[src/rtl/pipe_if_if.sv]
// IF -> ID bundle: the valid/allowin handshake toward ID plus the redirect
// information ID sends back to IF.
interface pipe_if_if;
    logic        id_allowin;
    logic        id_fire;
    logic [2:0]  npc_mux_sel;
    logic [31:0] id_pc;
    logic [15:0] imm;
    logic [25:0] j_imm;
    logic [31:0] rs_in;
    logic        if_id_validto;
    logic [31:0] pc_out;
    logic [31:0] instr_out;

    // Handshake: an instruction moves IF -> ID on a rising edge where
    // if_id_validto & id_allowin; the producer holds pc_out/instr_out until then.
    modport master (
        input  id_allowin, id_fire, npc_mux_sel, id_pc, imm, j_imm, rs_in,
        output if_id_validto, pc_out, instr_out
    );
    modport slave (
        output id_allowin, id_fire, npc_mux_sel, id_pc, imm, j_imm, rs_in,
        input  if_id_validto, pc_out, instr_out
    );
endinterface

[src/rtl/pipe_if.sv]
// MIPS instruction-fetch stage: owns the fetch PC, drives a 1-cycle-latency
// instruction memory and presents instructions to ID with redirect handling.
module pipe_if #(
    parameter logic [31:0] RESET_PC  = 32'h0040_0000,
    parameter logic [31:0] EX_VECTOR = 32'h0040_0004
) (
    input  logic        clk,
    input  logic        rst,
    pipe_if_if.master   id,
    input  logic        ex,
    input  logic        eret_flush,
    input  logic [31:0] cp0_epc,
    input  logic        cp0_hlt,
    output logic        imem_en,
    output logic [31:0] imem_addr,
    input  logic [31:0] imem_rdata
);
    localparam logic [2:0] SEL_BR = 3'd1;
    localparam logic [2:0] SEL_J  = 3'd2;
    localparam logic [2:0] SEL_JR = 3'd3;

    logic [31:0] fpc_q, fpc_d;
    logic        slot_valid_q, slot_valid_d;
    logic [31:0] slot_pc_q, slot_pc_d;
    logic        hold_valid_q, hold_valid_d;
    logic [31:0] hold_instr_q, hold_instr_d;
    logic        halted_q, halted_d;

    logic        adv;
    logic        br_fire;
    logic [31:0] id_pc_p4;
    logic [31:0] br_target;

    assign adv      = !halted_q && (!slot_valid_q || id.id_allowin);
    assign br_fire  = id.id_fire && (id.npc_mux_sel == SEL_BR ||
                                     id.npc_mux_sel == SEL_J  ||
                                     id.npc_mux_sel == SEL_JR);
    assign id_pc_p4 = id.id_pc + 32'd4;

    always_comb begin
        br_target = id_pc_p4;
        case (id.npc_mux_sel)
            SEL_BR:  br_target = id_pc_p4 + {{14{id.imm[15]}}, id.imm, 2'b00};
            SEL_J:   br_target = {id_pc_p4[31:28], id.j_imm, 2'b00};
            SEL_JR:  br_target = id.rs_in;
            default: br_target = id_pc_p4;
        endcase
    end

    always_comb begin
        fpc_d        = fpc_q;
        slot_valid_d = slot_valid_q;
        slot_pc_d    = slot_pc_q;
        hold_valid_d = hold_valid_q;
        hold_instr_d = hold_instr_q;
        halted_d     = halted_q;
        if (ex) begin
            fpc_d        = EX_VECTOR;
            slot_valid_d = 1'b0;
            hold_valid_d = 1'b0;
        end else if (eret_flush) begin
            fpc_d        = cp0_epc;
            slot_valid_d = 1'b0;
            hold_valid_d = 1'b0;
        end else if (cp0_hlt) begin
            halted_d     = 1'b1;
            slot_valid_d = 1'b0;
            hold_valid_d = 1'b0;
        end else if (adv) begin
            hold_valid_d = 1'b0;
            if (br_fire) begin
                fpc_d = br_target;
                // Slot full: it holds the delay slot, so the id_pc+8 fetch dies.
                if (slot_valid_q) begin
                    slot_valid_d = 1'b0;
                end else begin
                    slot_valid_d = 1'b1;
                    slot_pc_d    = fpc_q;
                end
            end else begin
                slot_valid_d = 1'b1;
                slot_pc_d    = fpc_q;
                fpc_d        = fpc_q + 32'd4;
            end
        end else if (slot_valid_q && !hold_valid_q) begin
            // First stall cycle: memory output is only good now, capture it.
            hold_instr_d = imem_rdata;
            hold_valid_d = 1'b1;
        end
    end

    always_ff @(posedge clk or negedge rst) begin
        if (!rst) begin
            fpc_q        <= RESET_PC;
            slot_valid_q <= 1'b0;
            slot_pc_q    <= 32'd0;
            hold_valid_q <= 1'b0;
            hold_instr_q <= 32'd0;
            halted_q     <= 1'b0;
        end else begin
            fpc_q        <= fpc_d;
            slot_valid_q <= slot_valid_d;
            slot_pc_q    <= slot_pc_d;
            hold_valid_q <= hold_valid_d;
            hold_instr_q <= hold_instr_d;
            halted_q     <= halted_d;
        end
    end

    assign imem_en          = adv;
    assign imem_addr        = fpc_q;
    assign id.instr_out     = hold_valid_q ? hold_instr_q : imem_rdata;
    assign id.pc_out        = slot_pc_q;
    assign id.if_id_validto = slot_valid_q && !halted_q && !ex && !eret_flush;
endmodule

[src/flat_wrapper.sv]
// flat-port wrapper written by rule: the top's interface ports become plain ports
module pipe_if_flat 
#(
    parameter logic [31:0] RESET_PC  = 32'h0040_0000,
    parameter logic [31:0] EX_VECTOR = 32'h0040_0004
)
  (clk, rst, ex, eret_flush, cp0_epc, cp0_hlt, imem_en, imem_addr, imem_rdata, id_id_allowin, id_id_fire, id_npc_mux_sel, id_id_pc, id_imm, id_j_imm, id_rs_in, id_if_id_validto, id_pc_out, id_instr_out);
  pipe_if_if id_i ();
  input  logic clk;
  input  logic rst;
  input  logic ex;
  input  logic eret_flush;
  input  logic [31:0] cp0_epc;
  input  logic cp0_hlt;
  output logic imem_en;
  output logic [31:0] imem_addr;
  input  logic [31:0] imem_rdata;
  input wire logic [$bits(id_i.id_allowin)-1:0] id_id_allowin;
  input wire logic [$bits(id_i.id_fire)-1:0] id_id_fire;
  input wire logic [$bits(id_i.npc_mux_sel)-1:0] id_npc_mux_sel;
  input wire logic [$bits(id_i.id_pc)-1:0] id_id_pc;
  input wire logic [$bits(id_i.imm)-1:0] id_imm;
  input wire logic [$bits(id_i.j_imm)-1:0] id_j_imm;
  input wire logic [$bits(id_i.rs_in)-1:0] id_rs_in;
  output wire logic [$bits(id_i.if_id_validto)-1:0] id_if_id_validto;
  output wire logic [$bits(id_i.pc_out)-1:0] id_pc_out;
  output wire logic [$bits(id_i.instr_out)-1:0] id_instr_out;
  assign id_i.id_allowin = id_id_allowin;
  assign id_i.id_fire = id_id_fire;
  assign id_i.npc_mux_sel = id_npc_mux_sel;
  assign id_i.id_pc = id_id_pc;
  assign id_i.imm = id_imm;
  assign id_i.j_imm = id_j_imm;
  assign id_i.rs_in = id_rs_in;
  assign id_if_id_validto = id_i.if_id_validto;
  assign id_pc_out = id_i.pc_out;
  assign id_instr_out = id_i.instr_out;
  pipe_if #(.RESET_PC(RESET_PC), .EX_VECTOR(EX_VECTOR)) u_core (.clk(clk), .rst(rst), .id(id_i), .ex(ex), .eret_flush(eret_flush), .cp0_epc(cp0_epc), .cp0_hlt(cp0_hlt), .imem_en(imem_en), .imem_addr(imem_addr), .imem_rdata(imem_rdata));
endmodule
[config.mk]
export PLATFORM = ihp-sg13g2
export DESIGN_NAME = pipe_if_flat
export DESIGN_NICKNAME = d
export VERILOG_FILES = /design/src/rtl/pipe_if_if.sv /design/src/rtl/pipe_if.sv /design/src/flat_wrapper.sv
export SDC_FILE = /design/constraint.sdc
export NUM_CORES = 1
export LEC_CHECK = 0
export BUFFER_PORTS_ARGS = -buffer_cell sg13g2_buf_4
export CAP_MARGIN = 15
export CORE_ASPECT_RATIO = 2
export CORE_MARGIN = 20
export CORE_UTILIZATION = 36
export CTS_BUF_LIST = sg13g2_buf_4 sg13g2_buf_8
export DETAILED_ROUTE_END_ITERATION = 8
export GPL_ROUTABILITY_DRIVEN = 0
export REMOVE_ABC_BUFFERS = 1
export SLEW_MARGIN = 20
export SYNTH_ARGS = -nofsm -noshare
export SYNTH_HDL_FRONTEND = slang
export SYNTH_SLANG_ARGS = --single-unit
[constraint.sdc]
create_clock -name clk -period 5.1 [get_ports clk]
set_input_delay 0.765 -clock clk [delete_from_list [all_inputs] [get_ports clk]]
set_output_delay 0.765 -clock clk [all_outputs]
set_load 0.005 [all_outputs]
==> Word-level counts from Yosys, hierarchy flattened <==
Cells that the tools add are included.
{ "word_totals": {"ff_bits": 99, "in_bits": 180, "wordCells": 59} }
{ "classes": {"add_sub_neg": 3, "eq_ne": 5, "n_mux": 20, "bitwise_logic": 4, "reduce_logical": 21} }
{ "ops": {"columns": ["op", "n"], "rows": [
  ["32-bit two-way mux", 8],
  ["32-bit case mux with 3 select lines", 1],
  ["32-bit by 3-bit adder with 32-bit output (second input constant)", 2],
  ["32-bit adder", 1],
  ["1-bit two-way mux", 11],
  ["5-bit AND reduction", 2],
  ["3-bit by 2-bit == test with 1-bit output (second input constant)", 2],
  ["1-bit logical AND", 6],
  ["1-bit zero test", 5],
  ["5-bit nonzero test", 1],
  ["1-bit NOT", 4],
  ["4-bit nonzero test", 1],
  ["3-bit by 1-bit == test with 1-bit output (second input constant)", 1],
  ["1-bit logical OR", 3],
  ["3-bit != test (second input constant)", 1],
  ["3-bit AND reduction", 1],
  ["3-bit nonzero test", 1],
  ["2-bit != test (second input constant)", 1],
  ["2-bit AND reduction", 1]
]} }

==> Logic depth before layout (Yosys ltp) <==
Gate-level depths: netlist (run 1).
{ "logic_depth": {"depth_word": 9, "depth_mapped": 17} }

==> Worst setup path before layout (run 1) <==
OpenSTA, ideal clock, no wires.
{ "synth_timing": {"path_kind": "input port to flip-flop", "start": "input port id_id_pc[12]", "end": "register u_core.fpc_q[22], in the netlist u_core.imem_addr[22]", "setup_ns": 0.127, "arrival_ns": 2.579, "required_time_ns": 4.973, "path_slack_ns": 2.394, "cell_stages": 17, "n_path_buf": 4, "path_cell_list": "buf_8 -> and4_1 -> buf_2 -> nand3_1 -> buf_2 -> a221oi_1 -> a22oi_1 -> or4_1 -> buf_4 -> a21oi_1 -> o21ai_1 -> nor3_2 -> o21ai_1 -> xor2_1 -> a221oi_1 -> nor3_1 -> o21ai_1"} }
{ "synth_between": {"elab_chain_cells": 8} }
{ "synth_rtl": {"columns": ["item", "line", "rtl"], "rows": [
  ["start, declared", "flat_wrapper.sv:21", "input wire logic [$bits(id_i.id_pc)-1:0] id_id_pc;"],
  ["32-bit by 3-bit adder with 32-bit output *", "pipe_if.sv:38", "assign id_pc_p4 = id.id_pc + 32'd4;"],
  ["32-bit adder", "pipe_if.sv:43", "SEL_BR: br_target = id_pc_p4 + {{14{id.imm[15]}}, id.imm, 2'b00};"],
  ["32-bit case mux with 3 select lines *", "pipe_if.sv:42", "case (id.npc_mux_sel)"],
  ["32-bit two-way mux *", "pipe_if.sv:71", "if (br_fire) begin"],
  ["32-bit two-way mux *", "pipe_if.sv:69", "end else if (adv) begin"],
  ["32-bit two-way mux *", "pipe_if.sv:65", "end else if (cp0_hlt) begin"],
  ["32-bit two-way mux *", "pipe_if.sv:61", "end else if (eret_flush) begin"],
  ["32-bit two-way mux *", "pipe_if.sv:57", "if (ex) begin"],
  ["end signal, assigned", "pipe_if.sv:101", "fpc_q <= fpc_d;"],
  ["end, declared", "pipe_if.sv:22", "logic [31:0] fpc_q, fpc_d;"]
]} }
Mark *: on every way between the ends. The rest lies on a longest branch, timed or not. The select of a mux whose other input is x is not followed.
A chain may end at the register's enable or synchronous reset.

==> Worst setup path after layout (run 1) <==
{ "layout_timing": {"start": "input port id_id_pc[4]", "end": "register u_core.fpc_q[30], in the netlist u_core.imem_addr[30]"} }
The elaborated chain is that of the path after synthesis.

==> impl.org, run 1 <==
** Die
- The floorplan has slightly below 80 rows.
- Die ar. :: about 65000 um2
- Pin placement for this block handled 278 I/O pins.
- Initial core utilization :: 0.367
- Horizontal die dimension :: ~190 um
- The flow inserted 0 tap cells.
- Die height :: 340 um
- The floorplan step defined a core boundary enclosing roughly 44000 um2.

** Power
- The worst-case IR drop observed on VDD is ~0.99 mV.
- Of the total power, registers draw 0.526.
- For this design the total switching power over the nets is 0.479 mW.
- P_int :: between 1.5 and 2 mW
- Of the total power, the clock network draws 0.256.
- Ratio of total power to cell area :: 111 nW/um2
- For this design the static power due to leakage is 1610 nW.
- Share of power burned in combinational logic :: 0.217
- Switching portion of total power :: 0.213

** Worst setup path
- Following the worst setup path forward leads to its endpoint at u_core.imem_addr[30].
- Required time worst endpoint :: ~5.2 ns
- Type of origin of the critical path :: input pin
- In this run the critical register-to-register path is captured at u_core.imem_addr[31].
- Worst reg-to-reg path cell count :: 13
- The startpoint identified for the worst register-to-register timing path is u_core.imem_addr[2].
- The worst register-to-register path has a setup slack of 2.56 ns.
- The worst setup path is of the input pin to flip-flop kind.
- CP Capture Type :: flip-flop
- Along the worst path, the maximum fanout reaches 8.
- CP startpoint :: id_id_pc[4]
- Data arrival time of the critical path :: about 3.5 ns

** STA
- Dividing the final minimum period by the clock period gives 0.666.
- Fmax :: slightly below 300 MHz
- Number of max-fanout violations in the final report :: 0
- Setup violations remaining at the end of the flow were counted as 0.
- Worst hold slack across all endpoints :: approximately 0.28 ns
- After layout, the minimum clock period comes to around 3.4 ns.
- The worst pin sits at a relative slew slack of 0.752.
- In the final timing run, aggregate negative setup slack is 0 ns.
- For the final database, setup skew stands at 0.00558 ns.
- RSZ-0062 raised after global routing :: false
- Worst slew pin tran :: between 0.6 and 0.7 ns
- Final hold violation count :: 0
- Final Max Slew Viols :: 0

** Route
- Post-route DRC violation count :: 0
- Metal3 layer wire length in the routed design :: 18.5 mm
- Detailed routing placed a total of 2.70 mm of wire on Metal4.
- The first detailed-routing pass took 4 iterations.
- Using the TritonRoute via totals, the vias-per-cell ratio works out to roughly 6.6.
- Once detail routing completed, the nets flagged for antenna violations numbered 0.
- Dividing the detail-routed wire length by the instance count gives ~32 um.
- Metal2 layer wirelength in the final routing :: between 20 and 25 mm
- Iter 0 DRT Violations :: between 700 and 800
- Total wire length :: ~45 mm
- Number of vias in the routed layout :: 9348

** Final layout
- For this run, the post-layout net count is roughly 1600.
- Final standard cell utilization of the core :: 0.460
- Area grow syn2layout :: 25.2%
- Final design area excluding fillers :: 20300 um2
- Ant diodes :: 0
- Area taken by multi-input logic gates :: 9860 um2
- Registers take a little under 5000 um2.
- Number of cells in the finished layout apart from fillers :: around 1400
- In the final layout, the share of cells above drive strength 1 is 0.223.
- After filler insertion, the fill cell instance count of the layout stands at 2752.

** GRT
- The number of antenna violations at the first check in global routing was 0.
- The first global-routing pass estimated between 60 and 70 mm of wire.
- Largest net degree at the start of global routing :: 9
- Overall fraction of global-route tracks in use :: 0.0920
- Global routing finished with a remaining overflow of 0.
- Number of global-route vias before repair :: 8837

** Synthesis
- Yosys instantiated no cell more often than mux2_1.
- Synthesis produced ~1100 cells.
- Mean Syn Cell Area :: 14.4 um2
- The share of synthesized area in the top cell type comes to 0.299.
- The mapped netlist covers between 15000 and 20000 um2.
- For this run, the leading register cell type out of synthesis is dfrbpq_1.
- After synthesis, the cell types taking the most area are dfrbpq_1, mux2_1, xnor2_1, o21ai_1, nand2_1.
- Share of the yosys chip area belonging to registers :: 0.299
- Synthesis inferred just under 100 register bits.
- The synthesized netlist contains 35 unique library cells.
- Cell taking the most area after synthesis :: dfrbpq_1
- Post-synth top cells :: mux2_1, dfrbpq_1, o21ai_1
- For this run, the number of Yosys warnings is 1.

** CTS
- Number of CTS-inserted buffers :: 25
- Num Clock Sinks :: 99
- # resized after CTS :: 0
- Clock tree buffer depth :: 3
- Count of hold buffers inserted by post-cts repair :: 0
- After clock tree synthesis, the clock-pin slew on the worst setup and hold paths is ~0.030 ns.
- Clock insertion delay at the later pin of the skew report :: about 0.25 ns
- In this run the clock root is driven by a buf_8.
- TritonCTS built the clock tree.
- Count of buffers added by post-CTS timing repair for setup :: 0
- H-tree lvl count :: 4

** Flow run
- Across the run, the number of max-cap violations was 0.

** Place
- The HPWL after detailed placement is slightly below 40 mm.
- Buffers placed on the I/O ports in this run total roughly 280.
- Cell area after placement :: about 20000 um2
- After detailed placement, the design holds a cell count of ~1400.

** Worst hold path
- Worst Hold Class :: flip-flop to flip-flop

** Run status
- The flow ran to the end, and the final reports show no timing, DRC or antenna violations.
[cell usage in the layout (no fill, tap or decap), drive strengths merged]
cell type / synthesis / final
a21o: 22 / 22
a21oi: 68 / 68
a221oi: 47 / 47
a22oi: 32 / 32
and2: 27 / 27
and3: 13 / 13
and4: 12 / 12
buf: 115 / 400
dfrbpq: 99 / 99
inv: 46 / 49
mux2: 123 / 123
nand2: 95 / 95
nand2b: 17 / 17
nand3: 37 / 37
nand3b: 7 / 7
nand4: 18 / 18
nor2: 75 / 75
nor2b: 13 / 13
nor3: 30 / 30
nor4: 24 / 24
o21ai: 96 / 96
or2: 16 / 16
or3: 7 / 7
or4: 2 / 2
xnor2: 68 / 68
xor2: 18 / 18
[worst max-delay path, stage by stage]
cell and delay [ns]:
buf_4 0.07, buf_1 0.13, nand4_1 0.26, buf_1 0.24, nor4_2 0.36, and2_1 0.26, nand3_1 0.39, a22oi_1 0.18
o21ai_1 0.11, o21ai_1 0.14, a21oi_2 0.08, nor3_1 0.15, nor3_1 0.08, xnor2_1 0.10, a221oi_1 0.15, o21ai_1 0.08
[cell type report]
| type | instances | share of cell area |
|---|---|---|
| Multi-Input combinational cell | 867 | 0.486 |
| Inverter | 46 | 0.0123 |
| Clock buffer | 25 | 0.0290 |
| Sequential cell | 99 | 0.239 |
| Clock inverter | 3 | 0.000804 |
| Timing Repair Buffer | 375 | 0.233 |
[logic make-up (layout without fill, tap and decap cells)]
family          Yosys count  in the layout  share of synthesized area
buf+inv                 161            449                     0.0927
simple gates            393            393                      0.221
xor+xnor                 86             86                     0.0770
flops                    99             99                      0.299
mux                     123            123                      0.138
compound gates          265            265                      0.173
[power by group through the flow]
| stage | combinational (mW) | clock, mW | sequential [mW] |
|---|---|---|---|
| finish | 0.490 | 0.578 | 1.19 |
| global route | 0.536 | 0.614 | 1.19 |
| CTS | 0.493 | 0.582 | 1.19 |
| detailed placement | 0.492 | 0 | 1.20 |
| global placement | 0.489 | 0 | 1.19 |
| floorplan | 0.211 | 0 | 1.18 |
[stage by stage]
stage	power, mW	setup slack (ns)
2_1_floorplan	1.40	1.42
3_3_place_gp	1.68	1.58
3_5_place_dp	1.69	1.49
4_1_cts	2.26	1.76
5_1_grt	2.35	1.46
6_report	2.25	1.70
[sequential cells by signal, summed over array words and instances, names as in the netlist]
| name | flops |
|---|---|
| u_core.id.pc_out | 32 |
| u_core.imem_addr | 32 |
| u_core.halted_q | 1 |
| u_core.hold_valid_q | 1 |
| u_core.slot_valid_q | 1 |
| u_core.hold_instr_q | 32 |
[per-layer routing]
metal / global-route usage / vias to the layer above / part of all wire
Metal5: 0 / - / 0.00018
Metal4: 0.00491 / 6 / 0.060
Metal3: 0.127 / 387 / 0.41
Metal2: 0.250 / 4297 / 0.53
Metal1: - / 4658 / -
[worst min-delay path by stage]
stage	startpoint	end	slack, ns	cells past startpoint
after floorplan	u_core.id.pc_out[13]	u_core.id.pc_out[13]	0.27	2
after global placement	u_core.id.pc_out[22]	u_core.id.pc_out[22]	0.27	2
after detailed placement	u_core.id.pc_out[22]	u_core.id.pc_out[22]	0.28	2
after CTS	u_core.id.pc_out[30]	u_core.id.pc_out[30]	0.29	2
after global routing	u_core.id.pc_out[20]	u_core.id.pc_out[20]	0.30	2
final	u_core.id.pc_out[30]	u_core.id.pc_out[30]	0.28	2
(Power assumes the default switching activity.)
==> run 2: changes to the inputs <==
--- a/config.mk
+++ b/config.mk
@@ -5,6 +5,7 @@
 export SDC_FILE = /design/constraint.sdc
 export NUM_CORES = 1
 export LEC_CHECK = 0
+export ABC_AREA = 1
 export BUFFER_PORTS_ARGS = -buffer_cell sg13g2_buf_4
 export CAP_MARGIN = 15
 export CORE_ASPECT_RATIO = 2
==> constraint.sdc (replaced) <==
create_clock -name clk -period 3.1 [get_ports clk]
set_input_delay 0.465 -clock clk [delete_from_list [all_inputs] [get_ports clk]]
set_output_delay 0.465 -clock clk [all_outputs]
set_load 0.005 [all_outputs]
==> impl.org, run 2 <==
** Final layout
- Ant diodes :: 0
- Post-layout net count :: around 1800
- The area growth from synthesis to layout is 48.5%.
- Of the cells placed in the final design, the portion with a size suffix greater than 1 is 0.242.
- In the layout the commonest cells are buf_1, buf_4, nand2_1.
- Final design area excluding fillers :: slightly below 20000 um2
- Final standard cell utilization of the core :: 0.548
- Commonest non-fill, non-tap cell in the layout :: buf_1

** Synthesis
- Most instantiated library cell after synthesis :: nand2_1
- Ranked by instance count, the synthesized netlist is headed by nand2_1, o21ai_1, inv_1.
- Leading register cell type out of synthesis :: dfrbpq_1
- Of all cell types, the one taking the most synthesized area is dfrbpq_1.
- Of the total synthesized cell area, the portion taken by AND, OR, NAND and NOR gates is 0.301.
- Mean Syn Cell Area :: 12.3 um2
- After synthesis, the largest family of logic cells by area is simple AND/OR/NAND/NOR gates.
- Cell area after technology mapping :: around 13000 um2
- Synthesis instantiated 30 different standard cells from the library.
- Fraction of synthesized cell area taken by the top area cell type :: 0.370
- Of the total synthesized cell area, the portion taken by XOR and XNOR cells is 0.0509.
- Share of the yosys chip area belonging to registers :: 0.370
- Post-Synthesis Cells :: 1063
- Synth warn :: 1
- Largest cells by area after synthesis :: dfrbpq_1, nand2_1, o21ai_1, inv_1, nor2_1
- The synthesized-area fraction occupied by ao, oa, aoi and oai cells is 0.176.
- The synthesized design contains between 90 and 100 register bits.
- The portion of synthesized area spent on multiplexers is 0.00277.

** Worst setup path
- End of the critical path :: u_core.imem_addr[3]
- Worst Setup Path Type :: flip-flop to flip-flop
- The largest individual stage delay along the critical path comes from the cell dfrbpq_1.
- R2r startpoint :: u_core.imem_addr[3]
- Setup slack on the worst reg-to-reg path comes out at -0.14 ns.
- Data arrives at the worst endpoint at roughly 3.4 ns.
- CP startpoint :: u_core.imem_addr[3]
- CP Capture Type :: flip-flop
- For this run, the slowest stage of the critical path takes roughly 0.19 ns.
- Critical path fanouts, max :: 3
- Crit-path most repeated cell :: buf_1
- The worst setup path is launched from a flip-flop.
- STA puts the critical path data required time at roughly 3.2 ns.
- Worst reg-to-reg path cell count :: 40
- Terminus of the critical flop-to-flop path :: u_core.imem_addr[3]

** Power
- Share of power burned in combinational logic :: 0.189
- Proportion of power drawn by flip-flops and latches :: 0.530
- Of the total power, the share spent switching nets is 0.205.
- The internal portion of the total power is about 2.7 mW.
- Ratio of total power to cell area :: roughly 170 nW/um2
- Peak VDD IR :: 3.82 mV
- For this design the total switching power over the nets is approximately 0.70 mW.
- Proportion of power drawn by the clock network :: 0.281
- Static leakage power :: 1100 nW

** STA
- Dividing the final minimum period by the clock period gives 1.04.
- RSZ-0062 raised after global routing :: true
- Setup violations remaining at the end of the flow were counted as 4.
- The final number of hold-violating endpoints is 0.
- Number of max-fanout violations in the final report :: 0
- Worst slew pin tran :: 0.430 ns
- Final worst-path setup slack :: -0.137 ns
- Clock tree skew after final layout :: between 0.007 and 0.008 ns
- The max-slew violation count is 0.
- Fmax :: 309 MHz
- Counting I/O delays and the setup requirement, the final critical path takes 3.24 ns.
- In this run the tightest slew margin relative to its limit is 0.828.
- Across all hold checks on the routed design, the worst slack comes to about 0.29 ns.

** CTS
- Clock tree buffer depth :: 3
- Clock-pin slew on the worst setup and hold paths :: ~0.030 ns
- Number of CTS-inserted buffers :: 25
- Root Buffer :: buf_8
- Num Clock Sinks :: about 100
- For the worst-skew pair, the clock arrives at the later sink with an insertion delay of 0.25 ns.
- In this run the number of H-tree levels came out at 4.
- TritonCTS built the clock tree.

** Die
- 278 I/O pins were placed.
- Initial core utilization :: 0.369
- The design received a total of 0 well taps at floorplan.
- Die height :: 310 um
- The floorplan step set the die width to 175 um.
- Std-Cell Rows :: 70
- In this run the standard cell core region covers about 36000 um2.
- The floorplan step defined a die boundary enclosing around 54000 um2.

** GRT
- The first global-routing pass estimated between 50 and 60 mm of wire.
- GRT Residual Overflow :: 0
- Across every metal layer, demand over resource in global routing totals 0.0935.
- The number of global-route vias before repair came to slightly above 8000.
- Entering global routing, the biggest net connects 9 pins.
- The number of antenna violations at the first check in global routing came to 0.

** Route
- Before antenna repair, the detailed router went through 5 iterations.
- Metal2 layer wirelength in the final routing :: between 20 and 25 mm
- In this run the remaining antenna-violating nets after routing total 0.
- After detailed routing, the average wire length per cell comes to 25.0 um.
- Metal3 layer wire length in the routed design :: ~17 mm
- The routed layout has 8600 vias.
- Iter 0 DRT Violations :: around 380
- For this run, design rule violations remaining after detail routing come to 0.
- Summed over all layers, the routed wires come to roughly 40 mm.
- In the routed layout, each cell is associated on average with a via count of 5.38.
- Detailed routing placed a total of ~1.5 mm of wire on Metal4.

** Place
- Port buffering added 277 buffers.
- Summed over all nets, the half-perimeter wirelength after detailed placement is about 34 mm.
- Summing all placed instances gives a cell area of around 18000 um2.
- Timing analysis after detailed placement gives a worst setup slack of -0.212 ns.

** Run status
- Violations in the final reports :: setup timing
- The flow ran to the end, but the final reports show violations.

** Flow run
- The tool flagged a number of max-cap violations equal to 0.

** Worst hold path
- Worst Hold Class :: flip-flop to flip-flop
[run 2: cell types whose count changed after synthesis, sizes merged, moves of 31 or more]
cell    before  now
o21ai       96  157
nand2       95  224
nor2        75  106
a221oi      47   11
mux2       123    2
buf        115   49
inv         46  153
[run 2: through the flow]
| stage | std cells | total power, mW | TNS [ns] |
|---|---|---|---|
| floorplan | 1014 | 2.05 | -12.22 |
| detailed placement | 1511 | 2.42 | -1.10 |
| global placement | 1511 | 2.41 | -0.363 |
| global route | 1599 | 3.53 | -1.37 |
| CTS | 1539 | 3.38 | 0 |
| finish | 1599 | 3.40 | -0.348 |
[run 2: critical path: cells and delay by family, from the launching register on]
| family | cells | cell delay [ns] |
|---|---|---|
| buf+inv | 36 | 2.56 |
| flops | 1 | 0.19 |
| simple gates | 2 | 0.16 |
| compound gates | 2 | 0.15 |
[run 2: kinds of logic (layout without fill, tap and decap cells)]
kind of cell              Yosys count  in the layout
and+or+nand+nor                   472            472
AOI/OAI and AO/OA                 242            242
buffers and inverters             202            738
DFF                                99             99
xor gates and xnor gates           46             46
muxes                               2              2
[run 2: how the worst min path moves through the flow]
stage / depth (start not counted) / endpoint / start / slack, ns
2_1_floorplan: 2 / u_core.hold_instr_q[30] / u_core.hold_instr_q[30] / 0.27
3_3_place_gp: 2 / u_core.id.pc_out[13] / u_core.id.pc_out[13] / 0.28
3_5_place_dp: 2 / u_core.hold_instr_q[27] / u_core.hold_instr_q[27] / 0.28
4_1_cts: 2 / u_core.hold_instr_q[27] / u_core.hold_instr_q[27] / 0.29
5_1_grt: 2 / u_core.id.pc_out[1] / u_core.id.pc_out[1] / 0.30
6_report: 2 / u_core.hold_instr_q[6] / u_core.hold_instr_q[6] / 0.29
[run 2: layout make-up]
type	instances	area [um2]
clock buffer	25	590
clock inverter	3	16.3
fill	2217	16100
inverter	153	864
multi-input combinational	762	7050
sequential	99	4850
timing repair buffer	557	6110
[run 2: power by group through the flow]
stage,logic [mW],registers (mW),clock network (mW)
floorplan,0.240,1.81,0
global placement,0.598,1.82,0
detailed placement,0.602,1.82,0
CTS,0.605,1.80,0.967
global route,0.704,1.81,1.02
finish,0.642,1.80,0.956
[run 2: what timing repair did]
action,CTS,global route
setup buffers,0,62
gates resized for setup,0,36
hold endpoints to repair,0,0
setup endpoints to repair,0,8
hold buffers,0,0
[run 2: per-layer routing]
| metal | part of all wire | GRT usage | up-vias |
|---|---|---|---|
| Metal3 | 0.43 | 0.143 | 169 |
| Metal4 | 0.038 | 0.00196 | 0 |
| Metal2 | 0.53 | 0.240 | 3799 |
| Metal5 | 0 | 0 | - |
| Metal1 | - | - | 4632 |
==> run 3: changes to the inputs <==
==> constraint.sdc (replaced) <==
create_clock -name clk -period 3 [get_ports clk]
set_input_delay 0.45 -clock clk [delete_from_list [all_inputs] [get_ports clk]]
set_output_delay 0.45 -clock clk [all_outputs]
set_load 0.005 [all_outputs]
==> impl.org, run 3 (same netlist as run 2, synthesis figures left out) <==
** CTS
- Clock-pin slew on the worst setup and hold paths :: around 0.030 ns
- Clock insertion delay at the later pin of the skew report :: roughly 0.25 ns
- The clock passes through at most 3 buffers.
- CTS tree :: done
- H-tree lvl count :: 4
- Buffers inserted during clock tree synthesis total 25.
- Root Buffer :: buf_8
- For this design, the sink count on the clock tree is between 90 and 100.
- Count of hold buffers inserted by post-cts repair :: 0

** STA
- Worst hold slack across all endpoints :: about 0.29 ns
- The number of max-fanout violations in the final report came to 0.
- At the pin with the least slew margin, the transition time is 0.468 ns.
- In the post-route analysis, the smallest setup slack over all paths is -0.161 ns.
- Final hold violation count :: 0
- Setup violations remaining at the end of the flow were counted as 1.
- Fmax :: 316 MHz
- For the final database, setup skew stands at 0.00923 ns.
- In this run the tightest slew margin relative to its limit is 0.813.
- The smallest clock period supported by the final layout is computed as about 3.2 ns.
- Final Max Slew Viols :: 0
- Final worst path period share :: 1.05
- Setup repair after global routing could not meet its margin everywhere.

** GRT
- Overall fraction of global-route tracks in use :: 0.0942
- Summed over all layers, the global routing overflow is 0.
- Number of global-route vias before repair :: about 8400
- Initial antenna violation count :: 0
- Largest net degree at the start of global routing :: 9
- The first global-routing pass estimated approximately 58 mm of wire.

** Die
- For this configuration, the core starts out at a cell density of 0.369.
- Die ar. :: roughly 54000 um2
- Std-Cell Rows :: 70
- The floorplan step set the die width to about 170 um.
- Tap Count :: 0
- approximately 280 I/O pins were placed.
- Placeable core region :: ~36000 um2
- Die height :: between 300 and 400 um

** Worst setup path
- Worst Setup Path Type :: input pin to flip-flop
- Crit-path most repeated cell :: buf_1
- Data arrival time of the critical path :: ~3.3 ns
- Largest incremental delay on the critical path :: 0.13 ns
- Crit-path slowest cell :: nand4_1
- The worst setup path is captured at a flip-flop.
- Type of origin of the critical path :: input pin
- For the worst setup path, the data required time is between 3 and 4 ns.
- In this run the worst path has a maximum fanout of 3.

** Place
- Once detailed placement completed, the half-perimeter wirelength came to between 30 and 40 mm.
- Before CTS, the worst setup slack after placement is -0.317 ns.
- I/O Buffers :: 277

** Final layout
- Registers take slightly below 5000 um2.
- Fraction of layout cells with a size suffix above 1 :: 0.251
- Counting the fill cells in the layout gives 2164.
- Compared with the post-synthesis result, the final layout area differs by 47.8%.
- Ant diodes :: 0
- Most frequent cells in the layout :: buf_4, buf_1, nand2_1
- Leaving out fill and tap cells, the most frequent cell in the layout is buf_4.
- The final layout contains about 1800 nets.
- In the final layout, the multi-input gates occupy around 7100 um2.

** Run status
- The checks that failed: setup timing.
- Outcome :: finished, violations left

** Power
- Sum of internal, switching and leakage power :: 3.51 mW
- Peak VDD IR :: 14.3 mV
- Static leakage power :: between 1000 and 1500 nW
- For this design the ratio of total power to cell area is around 180 nW/um2.

** Route
- After detailed routing, the number of remaining DRC violations is 0.
- Number of search-and-repair iterations in the first detailed-routing pass :: 5
- Total wire length :: 39.1 mm
- Once detail routing completed, the nets flagged for antenna violations numbered 0.
- Iter 0 DRT Violations :: about 480
- WL/cell :: between 20 and 25 um
- Using the TritonRoute via totals, the vias-per-cell ratio works out to around 5.4.
- Number of vias in the routed layout :: 8531

** Flow run
- Across the run, the number of max-cap violations was 0.

** Worst hold path
- The tightest min-delay check is of the flip-flop to flip-flop type.
-- run 3: cell count changes in the layout (fill, tap and decap cells not counted), sizes merged --
cell,delta
buf,-16
-- run 3: metal layers --
metal	routed length, um	global-route usage	up-vias
Metal5	0	0	-
Metal4	1670	0	0
Metal3	17000	0.145	194
Metal2	20500	0.242	3746
Metal1	-	-	4591
-- run 3: layout make-up --
| type | count | share of cell area |
|---|---|---|
| clock inverter | 3 | 0.000842 |
| inverter | 153 | 0.0445 |
| timing repair buffer | 541 | 0.309 |
| sequential | 99 | 0.250 |
| multi-input combinational | 762 | 0.365 |
| clock buffer | 25 | 0.0304 |
-- run 3: repair_timing --
item	in CTS	in global routing
pin swaps	1	17
resized for setup	2	41
setup endpoints to repair	1	10
setup buffers	0	30
-- run 3: final timing paths --
kind                                             start                       to  slack, ns  cells past startpoint
worst max-delay path                       id_id_pc[3]     u_core.imem_addr[12]      -0.16                     39
worst min register to register  u_core.hold_instr_q[2]   u_core.hold_instr_q[2]       0.29                      2
worst max register to register     u_core.imem_addr[3]     u_core.imem_addr[31]       0.04                     40
max in group asynchronous                          rst  u_core.hold_instr_q[16]       1.84                      4
worst min-delay path            u_core.hold_instr_q[2]   u_core.hold_instr_q[2]       0.29                      2
min in group asynchronous                          rst     u_core.id.pc_out[10]       0.42                      1
-- run 3: worst max-delay path, delay by kind of cell --
family,cells,cell delay (ns)
buf+inv,23,1.59
simple gates,12,0.91
compound gates,3,0.23
xor+xnor,1,0.10
-- run 3: report_power, final --
| part | total [mW] | switching [mW] | internal (mW) |
|---|---|---|---|
| registers | 1.86 | 0.0257 | 1.84 |
| clock network | 0.988 | 0.372 | 0.616 |
| logic | 0.658 | 0.317 | 0.341 |
| total | 3.51 | 0.714 | 2.79 |
-- run 3: stage by stage --
| stage | utilization | instance area, um2 | TNS (ns) | std cells |
|---|---|---|---|---|
| after floorplan | - | 12700 | -15.15 | 1014 |
| after CTS | 0.535 | 19000 | 0 | 1554 |
| after global placement | 0.517 | 18400 | -1.26 | 1526 |
| after global routing | 0.545 | 19400 | -1.72 | 1583 |
| after detailed placement | 0.517 | 18400 | -1.90 | 1526 |
| final | 0.545 | 19400 | -0.161 | 1583 |
